## config.mk

```make
export PLATFORM = ihp-sg13g2
export DESIGN_NAME = fc_mac
export DESIGN_NICKNAME = d
export VERILOG_FILES = /design/src/rtl/fc_mac.sv
export SDC_FILE = /design/constraint.sdc
export NUM_CORES = 1
export LEC_CHECK = 0
export BUFFER_PORTS_ARGS = -buffer_cell sg13g2_buf_2
export CORE_MARGIN = 20
export CORE_UTILIZATION = 67
export CTS_BUF_LIST = sg13g2_buf_4 sg13g2_buf_8
export DETAILED_ROUTE_END_ITERATION = 8
export GPL_TIMING_DRIVEN = 1
export PLACE_DENSITY_LB_ADDON = 0.08
export SLEW_MARGIN = 20
export SYNTH_ARGS = -nofsm -noshare
export SYNTH_HDL_FRONTEND = slang
export SYNTH_SLANG_ARGS = --single-unit
export TNS_END_PERCENT = 10
```

## constraint.sdc

```tcl
create_clock -name clk -period 7.85 [get_ports clk]
set_input_delay 0.3925 -clock clk [delete_from_list [all_inputs] [get_ports clk]]
set_output_delay 0.3925 -clock clk [all_outputs]
set_load 0.01 [all_outputs]
```

## src/rtl/fc_mac.sv

```systemverilog
// fc_mac: streams a feature vector and a row-major weight matrix from SRAM and emits one saturated dot product per output neuron.
// Optional ReLU on the results: define FC_RELU_EN.
module fc_mac #(
  parameter int DW    = 16,
  parameter int AW    = 10,
  parameter int FBASE = 0,
  parameter int SHIFT = 8
) (
  input  logic          clk,
  input  logic          rst,
  input  logic          i_start,
  input  logic [9:0]    i_in_len,
  input  logic [9:0]    i_out_len,
  output logic [AW-1:0] o_fbuf_addr,
  input  logic [DW-1:0] i_fbuf_do,
  output logic [AW-1:0] o_wbuf_addr,
  input  logic [DW-1:0] i_wbuf_do,
  output logic          o_do_valid,
  output logic [DW-1:0] o_do,
  input  logic          i_out_ready,
  output logic          o_busy,
  output logic          o_done
);

  localparam int ACCW = 2*DW + 10;
  localparam logic signed [ACCW-1:0] SAT_MAX = {{(ACCW-DW+1){1'b0}}, {(DW-1){1'b1}}};
  localparam logic signed [ACCW-1:0] SAT_MIN = {{(ACCW-DW+1){1'b1}}, {(DW-1){1'b0}}};

  typedef enum logic [2:0] {
    S_IDLE  = 3'd0,
    S_RUN   = 3'd1,
    S_DRAIN = 3'd2,
    S_OUT   = 3'd3,
    S_DONE  = 3'd4
  } state_t;

  state_t                  r_state, w_next;
  logic [9:0]              r_n, r_m, r_j, r_i;
  logic [AW-1:0]           r_wptr;
  logic signed [ACCW-1:0]  r_acc, w_acc_next;
  logic signed [2*DW-1:0]  w_prod;
  logic                    r_rv;
  logic [DW-1:0]           r_do;
  logic                    r_do_valid, r_busy, r_done;
  logic                    w_hs, w_start_ok, w_last_i;

  // Shift, clamp to the signed word range and optionally rectify.
  function automatic logic [DW-1:0] requant(input logic signed [ACCW-1:0] a);
    logic signed [ACCW-1:0] s;
    logic [DW-1:0]          r;
    s = a >>> SHIFT;
    if (s > SAT_MAX) begin
      r = SAT_MAX[DW-1:0];
    end else if (s < SAT_MIN) begin
      r = SAT_MIN[DW-1:0];
    end else begin
      r = s[DW-1:0];
    end
`ifdef FC_RELU_EN
    if (r[DW-1]) begin
      r = '0;
    end else begin
      r = r;
    end
`endif
    return r;
  endfunction

  assign w_prod     = $signed(i_fbuf_do) * $signed(i_wbuf_do);
  assign w_acc_next = r_rv ? (r_acc + {{10{w_prod[2*DW-1]}}, w_prod}) : r_acc;
  assign w_hs       = (r_state == S_OUT) && i_out_ready;
  assign w_start_ok = (i_in_len != 10'd0) && (i_out_len != 10'd0);
  assign w_last_i   = (r_i == r_m - 10'd1);

  // State register.
  always_ff @(posedge clk or negedge rst) begin
    if (!rst) begin
      r_state <= S_IDLE;
    end else begin
      r_state <= w_next;
    end
  end

  // Next-state logic.
  always_comb begin
    w_next = r_state;
    case (r_state)
      S_IDLE: begin
        if (i_start) begin
          w_next = w_start_ok ? S_RUN : S_DONE;
        end else begin
          w_next = S_IDLE;
        end
      end
      S_RUN: begin
        if (r_j == r_n - 10'd1) begin
          w_next = S_DRAIN;
        end else begin
          w_next = S_RUN;
        end
      end
      S_DRAIN: w_next = S_OUT;
      S_OUT: begin
        if (w_hs) begin
          w_next = w_last_i ? S_DONE : S_RUN;
        end else begin
          w_next = S_OUT;
        end
      end
      S_DONE:  w_next = S_IDLE;
      default: w_next = S_IDLE;
    endcase
  end

  // Counters, accumulator and registered outputs; read data lags its address by one cycle (r_rv).
  always_ff @(posedge clk or negedge rst) begin
    if (!rst) begin
      r_n        <= 10'd0;
      r_m        <= 10'd0;
      r_j        <= 10'd0;
      r_i        <= 10'd0;
      r_wptr     <= '0;
      r_acc      <= '0;
      r_rv       <= 1'b0;
      r_do       <= '0;
      r_do_valid <= 1'b0;
      r_busy     <= 1'b0;
      r_done     <= 1'b0;
    end else begin
      r_rv   <= (r_state == S_RUN);
      r_busy <= (w_next != S_IDLE);
      r_done <= (w_next == S_DONE);
      case (r_state)
        S_IDLE: begin
          if (i_start && w_start_ok) begin
            r_n    <= i_in_len;
            r_m    <= i_out_len;
            r_j    <= 10'd0;
            r_i    <= 10'd0;
            r_wptr <= '0;
            r_acc  <= '0;
          end
        end
        S_RUN: begin
          r_j    <= r_j + 10'd1;
          r_wptr <= r_wptr + 1'b1;
          r_acc  <= w_acc_next;
        end
        S_DRAIN: begin
          r_acc      <= w_acc_next;
          r_do       <= requant(w_acc_next);
          r_do_valid <= 1'b1;
        end
        S_OUT: begin
          if (w_hs) begin
            r_do_valid <= 1'b0;
            if (!w_last_i) begin
              r_i   <= r_i + 10'd1;
              r_j   <= 10'd0;
              r_acc <= '0;
            end
          end
        end
        default: begin
          r_acc <= r_acc;
        end
      endcase
    end
  end

  assign o_fbuf_addr = AW'(FBASE) + AW'(r_j);
  assign o_wbuf_addr = r_wptr;
  assign o_do        = r_do;
  assign o_do_valid  = r_do_valid;
  assign o_busy      = r_busy;
  assign o_done      = r_done;

endmodule

```

==> impl_metrics.json, run 1 <==
{
  "max_freq_mhz": 141,
  "synthXorXnorAreaFrac_pct": 21.4,
  "cts_tree": "built",
  "dr.pass1.iters": 5,
  "post-route-drc-count": 0,
  "synth_warnings": 1,
  "setup_viol": 0,
  "tightest_slew_ns": 0.547,
  "track_usage_pct": 12.8,
  "finClkSkew_ns": 0.0103,
  "drv_slew": 0,
  "clock_sink_count": 114,
  "worst_setup_path_start_kind": "primary input",
  "clk-insertion-delay-late_ns": 0.30,
  "htree_levels": 5,
  "grt_pass1_wl_um": 139000,
  "synth_area_per_cell_um2": 11.5,
  "place_area_mm2": 0.0409,
  "ctsResizeCount": 0,
  "cts_setup_buffers": 0,
  "die_w_um": 294,
  "pin_count": 95,
  "nWellTaps": 0,
  "finalSetupTns_ns": 0,
  "root_buffer": "buf_8",
  "clk_pin_slew_worst_paths_ns": 0.02,
  "worstPathRequired_ns": 8.01,
  "hp-class": "primary input to flip-flop",
  "synth_comb_area_leader": "simple AND/OR/NAND/NOR gates",
  "finalCriticalPeriod_ns": 7.09,
  "outcome": "complete, but fails checks",
  "grt_setup_unrepaired": "false",
  "syn_nets": 3816,
  "fillers": 3408,
  "fin_crit_sh_pct": 90.3,
  "area_delta_synth_final_pct": -2.29,
  "drv_fanout": 1,
  "synth_flop_cell": "dfrbpq_1",
  "dieArea_mm2": 0.0862,
  "avgViaCountPerCell": 6.59,
  "cpMaxStageDelayCell": "a221oi_1",
  "critPathCaptureType": "flip-flop",
  "grt_pass1_vias": 23300,
  "cts_buffers": 49,
  "arrival_ns": 7.26,
  "antenna_found_initial": 0,
  "grt-ovfl-total": 0,
  "place_ws_ns": 0.619,
  "core_mm2": 0.0632,
  "start_util_pct": 68.2,
  "path_max_fanout": 8,
  "vias": 24400,
  "wire_per_inst_um": 23.2,
  "drive_gt1_share_pct": 4.68,
  "ctsHoldBuffers": 0,
  "synthMuxAreaShare_pct": 2.45,
  "synth_top_area_share_pct": 15.4,
  "syn_area_mm2": 0.0431,
  "crit_top_cell": "xnor2_1",
  "finalHoldViolations": 0,
  "post-dp-hpwl_um": 71500,
  "yosysSeqAreaShare_pct": 13.0,
  "stdcell_area_mm2": 0.0421,
  "wirelength_um": 85900,
  "ant_nets": 0,
  "max_slew_margin_pct": 78.2,
  "slowest_delay_ns": 0.38,
  "setup_ws_ns": 0.759,
  "syn_inst": 3760,
  "antenna-diode-count": 0,
  "violations": "fanout limit",
  "nNetsFinal": 3744,
  "ys_ff_latch": 114,
  "place.gp.congestion": 0.509,
  "synth_top_area_cell": "xnor2_1",
  "synth_area_leaders": "xnor2_1 (15%), dfrbpq_1 (13%), nand2_1 (9.1%)",
  "grt_max_degree": 17,
  "synth_compound_area_share_pct": 19.8,
  "io_buffers": 94,
  "synth-simple-area-share_pct": 31.0,
  "critPathKind": "primary input to flip-flop",
  "ys_types": 39,
  "num_rows": 66,
  "drt_iter0_drc": 1584,
  "die_h_um": 294,
  "clk_path_buf_depth": 3,
  "cap_violations": 0
}
per-layer routing:
metal,vias to the layer above,GRT usage (%),wire (um)
Metal5,-,0,48
Metal4,10,0.315,4230
Metal3,861,21.3,39400
Metal2,11000,30.3,42300
Metal1,12500,-,-
cells in the mapped netlist (all sizes together) (92+ instances only):
master,n
a21oi,217
a22oi,123
and2,103
buf,429
dfrbpq,114
inv,143
nand2,543
nand2b,92
nand3,113
nor2,253
o21ai,356
xnor2,456
xor2,178
flip-flops by register name (all words and copies together) (netlist names):
register and cells:
o_do 16, o_busy 1, r_j 10, r_state 2, r_n 10, r_rv 1, r_i 10, o_do_valid 1
o_done 1, r_acc 42, o_wbuf_addr 10, r_m 10
per-stage QoR:
step / hold WS [ns] / std cells / util, %
global placement: 0.287 / 3637 / 64.7
detailed placement: 0.292 / 3637 / 64.7
global route: 0.240 / 3700 / 66.6
CTS: 0.239 / 3700 / 66.6
finish: 0.264 / 3700 / 66.6
floorplan: 0.272 / 3760 / -
cells by family (layout without fill, tap and decap cells):
kind of cell / after synthesis / count (layout)
and+or+nand+nor: 1541 / 1541
AOI/OAI and AO/OA: 841 / 841
xor gates and xnor gates: 634 / 634
buffers and inverters: 572 / 512
DFF: 114 / 114
muxes: 58 / 58
cells in the final DEF (no fill, tap or decap), drive strengths merged, types with 92 or more instances in the layout:
| cell type | instances |
|---|---|
| nand2b | 92 |
| nand2 | 543 |
| a22oi | 123 |
| nor2 | 253 |
| o21ai | 356 |
| xnor2 | 456 |
| dfrbpq | 114 |
| buf | 355 |
| a21oi | 217 |
| and2 | 103 |
| nand3 | 113 |
| inv | 157 |
| xor2 | 178 |
layout make-up:
type / count / area, um2 / share of cell area (%)
flip-flops and latches: 114 / 5580 / 13.3
multi-input cells: 3074 / 32100 / 76.3
inverters: 143 / 780 / 1.85
clock inverters: 14 / 76.2 / 0.181
clock buffers: 49 / 1160 / 2.74
repair buffers: 306 / 2400 / 5.69
critical path: cells and delay by family:
kind / cells / cell delay [ns]
compound gates: 13 / 2.60
xor+xnor: 7 / 1.22
buf+inv: 5 / 0.88
mux: 1 / 0.28
simple gates: 12 / 1.88
final timing paths:
kind	from	to	slack (ns)	cells after the start
setup / recovery	i_wbuf_do[7]	o_do[1]$_DFFE_PN0P_	0.76	38
hold / removal	i_in_len[2]	r_n[2]$_DFFE_PN0P_	0.26	3
setup reg to reg	r_acc[0]$_DFFE_PN0P_	o_do[1]$_DFFE_PN0P_	1.89	35
hold reg to reg	o_wbuf_addr[3]$_DFFE_PN0P_	o_wbuf_addr[3]$_DFFE_PN0P_	0.30	2
max in group asynchronous	rst	r_acc[3]$_DFFE_PN0P_	6.12	7
min in group asynchronous	rst	o_done$_DFF_PN0_	0.52	2
Power of run 1 is not shown: default switching activity piles up to over one toggle a cycle in this logic, so the estimate is an artifact.
==> inputs of run 2 (changes only) <==
--- a/config.mk
+++ b/config.mk
@@ -6,7 +6,7 @@
 export NUM_CORES = 1
 export LEC_CHECK = 0
 export BUFFER_PORTS_ARGS = -buffer_cell sg13g2_buf_2
-export CORE_MARGIN = 20
+export CORE_MARGIN = 25
 export CORE_UTILIZATION = 67
 export CTS_BUF_LIST = sg13g2_buf_4 sg13g2_buf_8
 export DETAILED_ROUTE_END_ITERATION = 8
==> impl_metrics.json, run 2 (synthesis gave the netlist of run 1 again) <==
{
  "max_freq_mhz": 141,
  "fillers": 3508,
  "arrival_ns": 7.23,
  "grt-ovfl-total": 0,
  "top_layer_used": "Metal5",
  "cts_buffers": 49,
  "finalSetupTns_ns": 0,
  "critPathKind": "primary input to flip-flop",
  "cpMaxStageDelayCell": "nand4_1",
  "outcome": "complete, but fails checks",
  "r2r.worst_path.cells": 35,
  "max_slew_margin_pct": 76.0,
  "area_delta_synth_final_pct": -2.14,
  "post-dp-hpwl_um": 72900,
  "wirelength_um": 87500,
  "pin_count": 95,
  "holdPathEnd": "r_acc[37]$_DFFE_PN0P_",
  "dieArea_mm2": 0.0922,
  "nNetsFinal": 3752,
  "worstPathRequired_ns": 8.01,
  "drv_slew": 0,
  "ctsHoldBuffers": 0,
  "vias": 24500,
  "setup_ws_ns": 0.780,
  "tightest_slew_ns": 0.601,
  "clock_sink_count": 114,
  "avgViaCountPerCell": 6.61,
  "core_mm2": 0.0631,
  "largest_register": "r_acc",
  "dp_cells": 3638,
  "fin_crit_sh_pct": 90.1,
  "worst_setup_path_start_kind": "primary input",
  "r2r-end": "o_do[1]$_DFFE_PN0P_",
  "wire_per_inst_um": 23.6,
  "finalHoldViolations": 0,
  "io_buffers": 94,
  "layoutNonFillerInstCount": 3708,
  "violations": "fanout limit",
  "cts_tree": "built",
  "clk_path_buf_depth": 3,
  "die_h_um": 304,
  "clk_pin_slew_worst_paths_ns": 0.02,
  "r2r_slack_ns": 1.91,
  "htree_levels": 5,
  "grt_setup_unrepaired": "false",
  "fin_util_pct": 66.8,
  "wl_metal3_um": 38300,
  "place.gp.congestion": 0.505,
  "drive_gt1_share_pct": 4.72,
  "hp-class": "flip-flop to flip-flop",
  "setup_viol": 0,
  "critPathCaptureType": "flip-flop",
  "post-route-drc-count": 0,
  "r2r_start": "r_acc[0]$_DFFE_PN0P_",
  "root_buffer": "buf_8",
  "metal2Wirelength_um": 44500,
  "largest_register_ffs": 42,
  "ant_nets": 0,
  "cap_violations": 0,
  "num_rows": 66,
  "grt_pass1_vias": 23200,
  "grt_max_degree": 17,
  "hold_start": "r_acc[37]$_DFFE_PN0P_",
  "drt_iter0_drc": 1664,
  "clk-insertion-delay-late_ns": 0.30,
  "finClkSkew_ns": 0.00760,
  "track_usage_pct": 11.9,
  "dr_wl_metal4_um": 4630,
  "finalCriticalPeriod_ns": 7.07,
  "antenna_found_initial": 0,
  "die_w_um": 304,
  "drv_fanout": 1,
  "path_max_fanout": 8,
  "place_ws_ns": 0.493,
  "crit_top_cell": "o21ai_1",
  "slowest_delay_ns": 0.31,
  "holdPathStages": 1,
  "dr.pass1.iters": 5,
  "nWellTaps": 0,
  "antenna-diode-count": 0,
  "final_common_cell": "nand2_1",
  "final_cell_mix": "nand2_1 (538), xnor2_1 (456), o21ai_1 (356), nor2_1 (250), buf_1 (217)",
  "grt_pass1_wl_um": 141000,
  "start_util_pct": 68.3
}
## run 2: cell count changes in the layout (fill, tap and decap cells not counted), sizes merged
cell,before,now
buf,355,363
## run 2: routing by layer
metal | up-vias | track usage [%]
Metal3 | 846 | 19.0
Metal2 | 11200 | 29.4
Metal1 | 12500 | -
Metal4 | 13 | 0.366
Metal5 | - | 0
## run 2: worst max-delay path by stage
stage,start,endpoint,cells after the start
after detailed placement,i_fbuf_do[6],o_do[1]$_DFFE_PN0P_,40
final,i_fbuf_do[6],o_do[1]$_DFFE_PN0P_,41
after floorplan,i_fbuf_do[2],o_do[10]$_DFFE_PN0P_,46
after global routing,i_fbuf_do[6],o_do[4]$_DFFE_PN0P_,41
after CTS,i_fbuf_do[6],o_do[1]$_DFFE_PN0P_,40
after global placement,i_fbuf_do[4],o_do[0]$_DFFE_PN0P_,37
## run 2: final cells by class
cell class | instances | area (um2) | share of cell area [%]
multi-input combinational | 3074 | 32100 | 76.2
clock buffer | 49 | 1160 | 2.74
sequential | 114 | 5580 | 13.2
inverter | 143 | 780 | 1.85
timing repair buffer | 314 | 2450 | 5.82
clock inverter | 14 | 76.2 | 0.181
## run 2: per-stage QoR
step,hold WS [ns],area [um2]
2_1_floorplan,0.272,43100
3_3_place_gp,0.257,40900
3_5_place_dp,0.260,40900
4_1_cts,0.248,42100
5_1_grt,0.252,42200
6_report,0.265,42200
## run 2: critical path: cells and delay by family
family,cells,cell delay (ns)
AOI/OAI and AO/OA,14,2.14
xor gates and xnor gates,6,1.04
buffers and inverters,8,1.42
muxes,1,0.20
and+or+nand+nor,12,2.05
## run 2: timing repair
action	in CTS	in global routing
gates resized for setup	0	1
setup buffers	0	7
endpoints found under the setup margin	0	8
Power of run 2 is left out for the same reason.
